<file path="config.mk">
export PLATFORM = asap7
export DESIGN_NAME = omux_arbiter
export DESIGN_NICKNAME = d
export VERILOG_FILES = /design/src/rtl/omux_pkg.sv /design/src/rtl/omux_arbiter_rr_pick.sv /design/src/rtl/omux_arbiter.sv
export SDC_FILE = /design/constraint.sdc
export NUM_CORES = 1
export LEC_CHECK = 0
export ABC_CLOCK_PERIOD_IN_PS = 310
export BUFFER_PORTS_ARGS = -buffer_cell BUFx4_ASAP7_75t_R
export CAP_MARGIN = 25
export CELL_PAD_IN_SITES_DETAIL_PLACEMENT = 1
export CELL_PAD_IN_SITES_GLOBAL_PLACEMENT = 1
export CORE_UTILIZATION = 38
export CORNER = BC
export DETAILED_ROUTE_END_ITERATION = 7
export GPL_TIMING_DRIVEN = 0
export PLACE_DENSITY_LB_ADDON = 0.05
export SLEW_MARGIN = 20
export SYNTH_ARGS = -nofsm -noshare
export SYNTH_HDL_FRONTEND = slang
export SYNTH_SLANG_ARGS = --single-unit
</file>
<file path="constraint.sdc">
# times in ps, capacitances in fF
create_clock -name clk_i -period 310 [get_ports clk_i]
set_input_delay 0 -clock clk_i [delete_from_list [all_inputs] [get_ports clk_i]]
set_output_delay 0 -clock clk_i [all_outputs]
set_load 2 [all_outputs]
</file>
<file path="src/rtl/omux_pkg.sv">
// Shared definitions for the host output-port arbiter: FSM encoding and
// header-byte construction.
package omux_pkg;

   typedef enum logic [1:0] {
      ST_IDLE = 2'd0,
      ST_HDR  = 2'd1,
      ST_BODY = 2'd2
   } omux_st_e;

   localparam logic [3:0] TAG_HI_DEF = 4'hA;

   // Header layout: tag nibble, a reserved zero bit, then the source index.
   function automatic logic [7:0] hdr_byte(input logic [3:0] tag, input logic [2:0] src);
      return {tag, 1'b0, src};
   endfunction

endpackage

</file>
<file path="src/rtl/omux_arbiter_rr_pick.sv">
// Round-robin search: first eligible source strictly after the pointer,
// wrapping modulo N_SRC.
module rr_pick #(
   parameter int N_SRC = 2
) (
   input  logic [N_SRC-1:0] i_elig,
   input  logic [2:0]       i_ptr,
   output logic [2:0]       o_idx,
   output logic             o_vld
);

   logic [7:0] w_elig;
   logic [3:0] w_k;

   always_comb begin
      w_elig = '0;
      w_elig[N_SRC-1:0] = i_elig;
      o_idx = '0;
      o_vld = 1'b0;
      w_k   = '0;
      // ptr < N_SRC and offset <= N_SRC, so a single subtract wraps the sum.
      for (int i = 1; i <= N_SRC; i++) begin
         w_k = {1'b0, i_ptr} + 4'(i);
         if (w_k >= 4'(N_SRC)) w_k = w_k - 4'(N_SRC);
         if (!o_vld && w_elig[w_k[2:0]]) begin
            o_vld = 1'b1;
            o_idx = w_k[2:0];
         end
      end
   end

endmodule

</file>
<file path="src/rtl/omux_arbiter.sv">
// Shares the single host byte-output port among N_SRC byte streams, one
// tagged, atomic packet at a time in round-robin order.
module omux_arbiter
   import omux_pkg::*;
#(
   parameter int         N_SRC   = 2,
   parameter int         MAX_PKT = 32,
   parameter logic [3:0] TAG_HI  = TAG_HI_DEF
) (
   input  logic                 clk_i,
   input  logic                 reset_n_i,
   input  logic [N_SRC-1:0]     src_en_i,
   input  logic [N_SRC-1:0]     src_req_i,
   input  logic [N_SRC-1:0]     src_last_i,
   input  logic [8*N_SRC-1:0]   src_data_i,
   output logic [N_SRC-1:0]     src_sel_o,
   output logic                 omux_req_o,
   input  logic                 omux_sel_i,
   output logic [7:0]           omux_data_o,
   output logic [2:0]           grant_o,
   output logic                 busy_o,
   output logic                 err_o,
   input  logic                 err_clr_i
);

   omux_st_e   r_st;
   logic [2:0] r_grant;
   logic [2:0] r_rr_ptr;
   logic [7:0] r_cnt;
   logic       r_busy;
   logic       r_err;

   logic [7:0]      w_req_pad;
   logic [7:0]      w_last_pad;
   logic [7:0]      w_sel_pad;
   logic [7:0][7:0] w_data_pad;
   logic [2:0]      w_pick;
   logic            w_pick_vld;
   logic            w_acc;
   logic            w_last;
   logic            w_trunc;

   // Pad per-source vectors to 8 so a 3-bit grant can index them for any N_SRC.
   always_comb begin
      w_req_pad  = '0;
      w_last_pad = '0;
      w_data_pad = '0;
      w_req_pad[N_SRC-1:0]  = src_req_i;
      w_last_pad[N_SRC-1:0] = src_last_i;
      for (int k = 0; k < N_SRC; k++) w_data_pad[k] = src_data_i[8*k +: 8];
   end

   rr_pick #(.N_SRC(N_SRC)) u_rr_pick (
      .i_elig (src_req_i & src_en_i),
      .i_ptr  (r_rr_ptr),
      .o_idx  (w_pick),
      .o_vld  (w_pick_vld)
   );

   assign w_acc   = (r_st == ST_BODY) & omux_sel_i & w_req_pad[r_grant];
   assign w_last  = w_last_pad[r_grant];
   assign w_trunc = w_acc & ~w_last & (r_cnt == 8'(MAX_PKT-1));

   always_comb begin
      omux_req_o  = 1'b0;
      omux_data_o = 8'h00;
      w_sel_pad   = '0;
      case (r_st)
         ST_HDR: begin
            omux_req_o  = 1'b1;
            omux_data_o = hdr_byte(TAG_HI, r_grant);
         end
         ST_BODY: begin
            omux_req_o         = w_req_pad[r_grant];
            omux_data_o        = w_data_pad[r_grant];
            w_sel_pad[r_grant] = w_acc;
         end
         default: ;
      endcase
   end

   assign src_sel_o = w_sel_pad[N_SRC-1:0];
   assign grant_o   = r_grant;
   assign busy_o    = r_busy;
   assign err_o     = r_err;

   always_ff @(posedge clk_i or negedge reset_n_i) begin
      if (!reset_n_i) begin
         r_st     <= ST_IDLE;
         r_grant  <= '0;
         r_rr_ptr <= 3'(N_SRC-1);
         r_cnt    <= '0;
         r_busy   <= 1'b0;
         r_err    <= 1'b0;
      end else begin
         if (w_trunc)        r_err <= 1'b1;
         else if (err_clr_i) r_err <= 1'b0;

         case (r_st)
            ST_IDLE: begin
               if (w_pick_vld) begin
                  r_grant <= w_pick;
                  r_cnt   <= '0;
                  r_busy  <= 1'b1;
                  r_st    <= ST_HDR;
               end
            end
            ST_HDR: begin
               if (omux_sel_i) r_st <= ST_BODY;
            end
            ST_BODY: begin
               if (w_acc) begin
                  if (r_cnt != 8'hFF) r_cnt <= r_cnt + 8'd1;
                  // A truncated packet ends like a normal one; the rest of the
                  // stream re-arbitrates and gets a fresh header.
                  if (w_last || w_trunc) begin
                     r_rr_ptr <= r_grant;
                     r_busy   <= 1'b0;
                     r_st     <= ST_IDLE;
                  end
               end
            end
            default: begin
               r_busy <= 1'b0;
               r_st   <= ST_IDLE;
            end
         endcase
      end
   end

endmodule

</file>
==> results of run 1 <==
## state kept, by name (all words and copies together) (netlist names)
signal    count
r_st          2
r_cnt         8
err_o         1
r_rr_ptr      1
grant_o       1
busy_o        1
## cell usage after synthesis, types with 2 or more instances
master       instances
AO21x1              17
NAND2x1              7
AOI21x1              2
OR4x2                3
INVx1               14
NOR2x1               6
AND2x2              20
BUFx2                6
AO22x1               3
OAI22x1              3
OA21x2               2
DFFASRHQNx1         14
AND3x1               8
OAI21x1              3
## tightest hold or removal path, delay by kind of cell
kind / cells / cell delay (ps)
compound gates: 1 / 6
buf+inv: 3 / 35
simple gates: 1 / 12
## cell families after synthesis
group | after synthesis | synth area share, %
compound gates | 36 | 26.2
buf+inv | 22 | 8.49
simple gates | 49 | 29.6
other cells | 2 | 0.579
flops | 14 | 35.1
## area by class of cell
class | instances | area share (%)
repair buffers | 52 | 22.0
multi-input cells | 85 | 37.7
flip-flops and latches | 14 | 23.7
clock buffers | 4 | 1.76
inverters | 14 | 2.74
tie cells | 16 | 3.13
well taps | 46 | 5.99
plain buffers | 8 | 3.00
## where the power goes
group	switching (mW)	internal (mW)
Sequential	0.0178	0.0735
Clock	0.0234	0.0275
Combinational	0.117	0.137
Total	0.158	0.238
## worst max path at each step
stage / from / to / slack [ps] / cells past startpoint
after global placement: r_cnt[4] / r_cnt[1] / 77 / 7
after CTS: r_cnt[4] / r_cnt[1] / 73 / 7
after floorplan: r_cnt[4] / r_cnt[1] / 84 / 7
final: r_cnt[4] / r_cnt[1] / 72 / 7
after global routing: r_cnt[4] / r_cnt[1] / 69 / 7
after detailed placement: r_cnt[4] / r_cnt[1] / 75 / 7
## metrics by stage
step	instance area, um2	setup WS, ps
2_1_floorplan	15.7	83.7
3_3_place_gp	21.0	76.8
3_5_place_dp	21.0	74.5
4_1_cts	22.4	72.6
5_1_grt	22.4	68.9
6_report	22.4	72.1
## per-layer routing
layer	track usage (%)	routed length, um
M2	14.3	124
M3	15.1	192
M4	2.80	26
M5	4.29	32
M6	0	0
M7	0	0
## what timing repair did
item	CTS	global route
setup buffers	0	0
endpoints found under the hold margin	19	0
hold buffers	13	0
==> metrics.txt, run 1 <==
Finished Core Util=57.5%; part of the cycle the worst path needs=between 70% and 80%; final net count=220; Lkg Pwr=between 10 and 15 nW; worst clock skew=2.27 ps; Ports=42; global-route wire length before repair=about 640 um; drt first pass iters=4; total congestion overflow=0; setup TNS=0 ps; CTS buffer count=3; Layout area overhead=48.2%; largest net degree at the start of global routing=15; crit path time final=238 ps; CTS Buffer Depth=2; Filler cells=321; Min Hold Slack=7.18 ps; most frequent cells in the layout=39 x BUFx4, 22 x BUFx2, 20 x AND2x2, 17 x AO21x1; most area-consuming cells after synthesis=DFFASRHQNx1 35%, AND2x2 12%, AO21x1 9.8%; Seq/Total Area, Yosys=35.1%; hold path depth=5; ANT cells=0; TritonCTS clock tree=done; Slowest cell on crit path=DFFASRHQNx1; routed len/inst=~1.6 um; top-area cell type share of the netlist area=35.1%; reg2reg setup slack=slightly above 70 ps; Die Y-Extent=approximately 8.3 um; max incr delay on CP=58 ps; vias in the first global route=1461; vias=approximately 1400; cells after synthesis=123; RSZ-0062 raised after global routing=false; drc violations=0; commonest non-fill, non-tap cell in the layout=BUFx4; row cnt=23; Multi-input gate area=8.43 um2; FMAX=4200 MHz; hold path endpoint=grant_o[0]; Port Buf Inserts=39; Die ar.=69.0 um2; Cell Area, Synth=15.1 um2; DP Wirelength=just over 300 um; number of DRC markers in iteration 0=29; CP Max Fanout=7; Starting Density=38.8%; worst r2r src=r_cnt[4]; outcome=completed; register area=5.31 um2; slew of the pin with the lowest slew margin=about 48 ps; Hold Fails Final Rpt=0; Syn. warnings=1; root buffer cell=BUFx2; Core ar.=slightly below 40 um2; worst skew pair latency=~32 ps; vias per cell=5.67; Crit path required time=between 300 and 400 ps; leading area contributor after synthesis=DFFASRHQNx1; ratio of cells with drive above 1 in the final layout=between 40% and 50%; Critical Path AT=257 ps; Hold Path Class=in2reg; synth unique cells=29; Post-Route WL=375 um; RePlAce Congestion=approximately 0.48; register bit total from synthesis=14; final non-filler cell total=approximately 240; async set-reset flop share out of synthesis=100%; Hold Crit Start=src_en_i[1]; CTS Sinks=14; post-CTS sizing=0; Clk pin slew, worst setup/hold paths=20 ps; DRT antenna net count=0; Inst Count DP=222; RR Endpoint=r_cnt[1]; Die X=8.30 um; CP endpoint kind=flop; Avg Cell Area, Syn=between 0.1 and 0.15 um2; max-cap violation count=0; final setup violating endpoints=0; predominant post-synthesis flop cell=DFFASRHQNx1; H-tree depth=1; Critical Path Source Type=flop; worst reg2reg path depth=7; cell chain of the critical path=OR5x1, BUFx3, OR4x2, AO33x2, BUFx6f, OA21x2, OAI22x1; Total GRT Usage=7.42%; Power Density=around 18000 mW/mm2; CP top delay family=simple AND/OR/NAND/NOR gates; Setup CP Type=reg2reg; PnR Total Power=0.396 mW; maximum VDD drop=4.30 mV; CP Buf/Inv Count=2; count of final max-slew check failures=0; Max-Slew Margin vs Limit=between 80% and 90%
Note: power is estimated with default switching activity, not from simulation.
==> run 2: changes to the inputs <==
--- a/config.mk
+++ b/config.mk
@@ -5,7 +5,7 @@
 export SDC_FILE = /design/constraint.sdc
 export NUM_CORES = 1
 export LEC_CHECK = 0
-export ABC_CLOCK_PERIOD_IN_PS = 310
+export ABC_CLOCK_PERIOD_IN_PS = 230
 export BUFFER_PORTS_ARGS = -buffer_cell BUFx4_ASAP7_75t_R
 export CAP_MARGIN = 25
 export CELL_PAD_IN_SITES_DETAIL_PLACEMENT = 1
==> constraint.sdc (replaced) <==
# times in ps, capacitances in fF
create_clock -name clk_i -period 230 [get_ports clk_i]
set_input_delay 0 -clock clk_i [delete_from_list [all_inputs] [get_ports clk_i]]
set_output_delay 0 -clock clk_i [all_outputs]
set_load 2 [all_outputs]
==> metrics.txt, run 2 (synthesis results as in run 1) <==
TritonCTS clock tree=done; CTS buffer count=3 (unchanged); RePlAce Congestion=0.482 (unchanged); vias=1382 (+2.0%); outcome=completed; Die Y-Extent=8.30 um (unchanged); ratio of cells with drive above 1 in the final layout=48.7% (+1.1 points); worst skew pair latency=32 ps (about the same); Largest regs=r_cnt (8), r_st (2); Layout area overhead=50.5%; crit path launch=r_cnt[3]; max-cap violation count=0 (unchanged); CP endpoint kind=flop; post-CTS sizing=0 (unchanged); RSZ-0062 raised after global routing=false; Min Hold Slack=7.16 ps (-0.0256 ps); number of DRC markers in iteration 0=35 (+21%); Finished Core Util=58.4% (+0.90 points); Crit path required time=249 ps (-80 ps); routed len/inst=1.58 um (+0.98%); Ports=42 (unchanged); drt first pass iters=2 (-2); CTS Buffer Depth=2 (unchanged); Hold Crit Start=src_en_i[1]; Largest Register=r_cnt; CTS Sinks=14 (unchanged); largest net degree at the start of global routing=15 (unchanged); Max-Slew Margin vs Limit=84.9% (-0.19 points); Die ar.=69.0 um2 (unchanged); crit path time final=224 ps (-13.7 ps); Hold Fails Final Rpt=0 (unchanged); ANT cells=0 (unchanged); row cnt=23 (unchanged); maximum VDD drop=5.89 mV (+37%); root buffer cell=BUFx2; part of the cycle the worst path needs=97.5% (+21 points); Total GRT Usage=7.61% (+0.19 points); Clk pin slew, worst setup/hold paths=20 ps (about the same); H-tree depth=1 (unchanged); worst clock skew=1.96 ps (-0.313 ps); Port Buf Inserts=39 (unchanged); vias in the first global route=1506 (+3.1%); Hold Path Class=in2reg; commonest non-fill, non-tap cell in the layout=BUFx4; Core ar.=38.9 um2 (unchanged); total congestion overflow=0 (unchanged); FMAX=4460 MHz (+6.1%); Filler cells=327 (+1.9%); count of final max-slew check failures=0 (unchanged); Critical Path AT=243 ps (-14 ps); Final WS setup=5.82 ps (-66.3 ps); Post-Route WL=385 um (+2.7%); Power Density=24000 mW/mm2 (+36%); Setup WS pre-CTS=-5.46 ps (-80.0 ps); final net count=224 (+1.8%); DRT antenna net count=0 (unchanged); most frequent cells in the layout=39 x BUFx4, 22 x BUFx2, 20 x AND2x2, 17 x AO21x1; Setup CP Type=reg2reg; global-route wire length before repair=654 um (+2.8%); slew of the pin with the lowest slew margin=48.4 ps (+0.614 ps); DP Wirelength=310 um (unchanged); Lkg Pwr=12.9 nW (+4.6%); max reg flops=8 (unchanged); Starting Density=38.8% (unchanged); vias per cell=5.69 (+0.31%); PnR Total Power=0.546 mW (+38%); worst r2r src=r_cnt[3]; Critical Path Source Type=flop; drc violations=0 (unchanged); Die X=8.30 um (unchanged); final setup violating endpoints=0 (unchanged); CP Max Fanout=7 (unchanged)
[run 2: per-stage QoR]
stage,area (um2),cells,TNS [ps]
floorplan,15.7,137,0
global placement,21.0,222,-4.16
detailed placement,21.0,222,-11.0
CTS,22.7,243,0
global route,22.7,243,0
finish,22.7,243,0
[run 2: area by class of cell]
cell class,instances,area (um2),area share (%)
tap,46,1.34,5.90
timing repair buffer,56,5.28,23.2
tie,16,0.700,3.08
sequential,14,5.31,23.3
multi-input combinational,85,8.43,37.1
inverter,14,0.612,2.69
buffer,8,0.671,2.95
clock buffer,4,0.394,1.73
[run 2: timing repair]
action                                  CTS  global route
endpoints found under the setup margin    7             0
endpoints found under the hold margin    19             0
hold buffers                             13             0
setup buffers                             4             0
[run 2: where the power goes]
part	switching, mW	internal, mW	total, mW
logic	0.169	0.193	0.362
registers	0.0157	0.0990	0.115
clock network	0.0325	0.0371	0.0696
total	0.217	0.329	0.546
[run 2: per-layer routing]
layer | routed length (um) | GRT usage (%) | vias up
M2 | 130 | 14.5 | 724
M5 | 32 | 4.29 | 0
M6 | 0 | 0 | 0
M7 | 0 | 0 | -
M1 | - | - | 553
M4 | 24 | 2.80 | 32
M3 | 198 | 15.8 | 73
[run 2: worst paths after layout]
check                                   end  slack, ps  depth (start not counted)
worst max-delay path               r_cnt[1]          6                          7
worst min-delay path             grant_o[0]          7                          5
worst max register to register     r_cnt[1]          6                          7
worst min register to register     r_cnt[7]         44                          1
max in group asynchronous       r_rr_ptr[0]        193                          4
min in group asynchronous          r_cnt[3]          9                          4
[run 2: worst max-delay path, stage by stage (launching register included)]
cell and delay (ps):
DFFASRHQNx1 46, OR5x1 34, BUFx3 18, OR4x2 36
AO33x2 33, BUFx6f 16, OA21x2 15, OAI22x1 11
==> run 3: changes to the inputs <==
--- a/config.mk
+++ b/config.mk
@@ -14,7 +14,7 @@
 export CORNER = BC
 export DETAILED_ROUTE_END_ITERATION = 7
 export GPL_TIMING_DRIVEN = 0
-export PLACE_DENSITY_LB_ADDON = 0.05
+export PLACE_DENSITY_LB_ADDON = 0.1
 export SLEW_MARGIN = 20
 export SYNTH_ARGS = -nofsm -noshare
 export SYNTH_HDL_FRONTEND = slang
==> metrics.txt, run 3 (synthesis results as in run 1) <==
max reg flops=8 (unchanged); Max-Slew Margin vs Limit=85.2% (+0.35 points); final net count=224 (unchanged); Power Density=23200 mW/mm2 (-3.5%); failing checks=hold timing; Clk pin slew, worst setup/hold paths=17 ps (-3 ps); max incr delay on CP=47 ps (+2 ps); global-route wire length before repair=654 um (unchanged); DRT antenna net count=0 (unchanged); outcome=complete, but fails checks; Die Y-Extent=8.30 um (unchanged); DP Wirelength=311 um (+0.19%); worst clock skew=1.79 ps (-0.171 ps); maximum VDD drop=4.73 mV (-20%); Total GRT Usage=7.63% (+0.021 points); Largest Register=r_cnt; Port Buf Inserts=39 (unchanged); RePlAce Congestion=0.510 (+5.9%); CTS Sinks=14 (unchanged); WL M2=123 um (-5.4%); reg2reg setup slack=7 ps (+2 ps); Post-Route WL=393 um (+2.1%); drc violations=0 (unchanged); post-CTS sizing=0 (unchanged); Starting Density=38.8% (unchanged); worst reg2reg path depth=7 (unchanged); H-tree depth=1 (unchanged); ANT cells=0 (unchanged); Hold Fails Final Rpt=3 (+3); cell chain of the critical path=OR5x1, BUFx3, OR4x2, AO33x2, BUFx6f, OAI21x1, OA21x2; crit path time final=223 ps (-1.68 ps); Die ar.=69.0 um2 (unchanged); CTS Buffer Depth=2 (unchanged); M3 routed WL=203 um (+2.5%); largest net degree at the start of global routing=15 (unchanged); drt first pass iters=4 (+2); PnR Total Power=0.523 mW (-4.2%); slew of the pin with the lowest slew margin=47.3 ps (-1.11 ps); M4 WL=45 um (+88%); Lkg Pwr=12.9 nW (-0.30%); number of DRC markers in iteration 0=45 (+29%); ratio of cells with drive above 1 in the final layout=48.5% (-0.26 points); row cnt=23 (unchanged); Min Hold Slack=-0.201 ps (-7.36 ps); Core ar.=38.9 um2 (unchanged); TritonCTS clock tree=done; CP top delay family=simple AND/OR/NAND/NOR gates; vias=1396 (+1.0%); Largest regs=r_cnt (8), r_st (2); Die X=8.30 um (unchanged); most frequent cells in the layout=39 x BUFx4, 21 x BUFx2, 20 x AND2x2, 17 x AO21x1; routed len/inst=1.62 um (+2.5%); FMAX=4490 MHz (+0.75%); CP Max Fanout=7 (unchanged); commonest non-fill, non-tap cell in the layout=BUFx4; vias per cell=5.77 (+1.4%); Hold Path Class=in2async; Critical Path Source Type=flop; vias in the first global route=1472 (-2.3%); max-cap violation count=0 (unchanged); Critical Path AT=240 ps (-3 ps); CP Buf/Inv Count=2 (unchanged); Setup CP Type=reg2reg; RSZ-0062 raised after global routing=false; worst skew pair latency=30 ps (-2 ps); Filler cells=328 (+0.31%); part of the cycle the worst path needs=96.7% (-0.73 points); Crit path required time=248 ps (about the same); root buffer cell=BUFx2; CTS buffer count=3 (unchanged); Layout area overhead=49.4%; total congestion overflow=0 (unchanged); count of final max-slew check failures=0 (unchanged); Ports=42 (unchanged); RR Endpoint=r_cnt[6]; final setup violating endpoints=0 (unchanged); CP endpoint kind=flop; Slowest cell on crit path=DFFASRHQNx1; worst r2r src=r_cnt[2]
[run 3: layer usage]
metal	track usage, %	share of wire (%)	vias up
M2	14.1	31	750
M1	-	-	552
M5	3.14	5.1	0
M7	0	0	-
M6	0	0	0
M3	16.1	52	76
M4	3.96	11	18
[run 3: timing repair]
item / in CTS / in global routing
hold buffers: 11 / 1
hold endpoints to repair: 19 / 1
endpoints found under the setup margin: 7 / 7
setup buffers: 3 / 2
pin swaps: 0 / 0
[run 3: worst max-delay path by stage]
stage	slack, ps	end	cells after the start	from
3_3_place_gp	-3	r_cnt[1]	7	r_cnt[4]
4_1_cts	0.9	r_cnt[1]	7	r_cnt[3]
6_report	7	r_cnt[6]	7	r_cnt[2]
5_1_grt	0.3	r_cnt[1]	7	r_cnt[2]
2_1_floorplan	4	r_cnt[1]	7	r_cnt[4]
3_5_place_dp	-5	r_cnt[1]	7	r_cnt[4]
[run 3: layout make-up]
type / instances / area (um2) / area share, %
Clock buffer: 3 / 0.219 / 0.969
Multi-Input combinational cell: 85 / 8.43 / 37.3
Inverter: 14 / 0.612 / 2.71
Tap cell: 46 / 1.34 / 5.94
Tie cell: 16 / 0.700 / 3.10
Timing Repair Buffer: 56 / 5.29 / 23.4
Buffer: 8 / 0.671 / 2.97
Sequential cell: 14 / 5.31 / 23.5
[run 3: power breakdown]
group          internal (mW)  switching [mW]  leakage, nW
sequential            0.0992          0.0176         1.49
combinational          0.193           0.168         11.3
clock                 0.0177          0.0279        0.130
total                  0.310           0.214         12.9
[run 3: worst min-delay path: cells and delay by family]
kind | cells | cell delay (ps)
buffers and inverters | 3 | 53
[run 3: stage by stage]
step	cells	setup WS [ps]	instance area, um2	setup TNS [ps]	util, %
2_1_floorplan	137	3.75	15.7	0	-
3_3_place_gp	222	-3.44	21.0	-4.54	54.1
3_5_place_dp	222	-5.31	21.0	-11.1	54.1
4_1_cts	239	0.863	22.3	0	57.4
5_1_grt	242	0.345	22.6	0	58.0
6_report	242	7.50	22.6	0	58.0
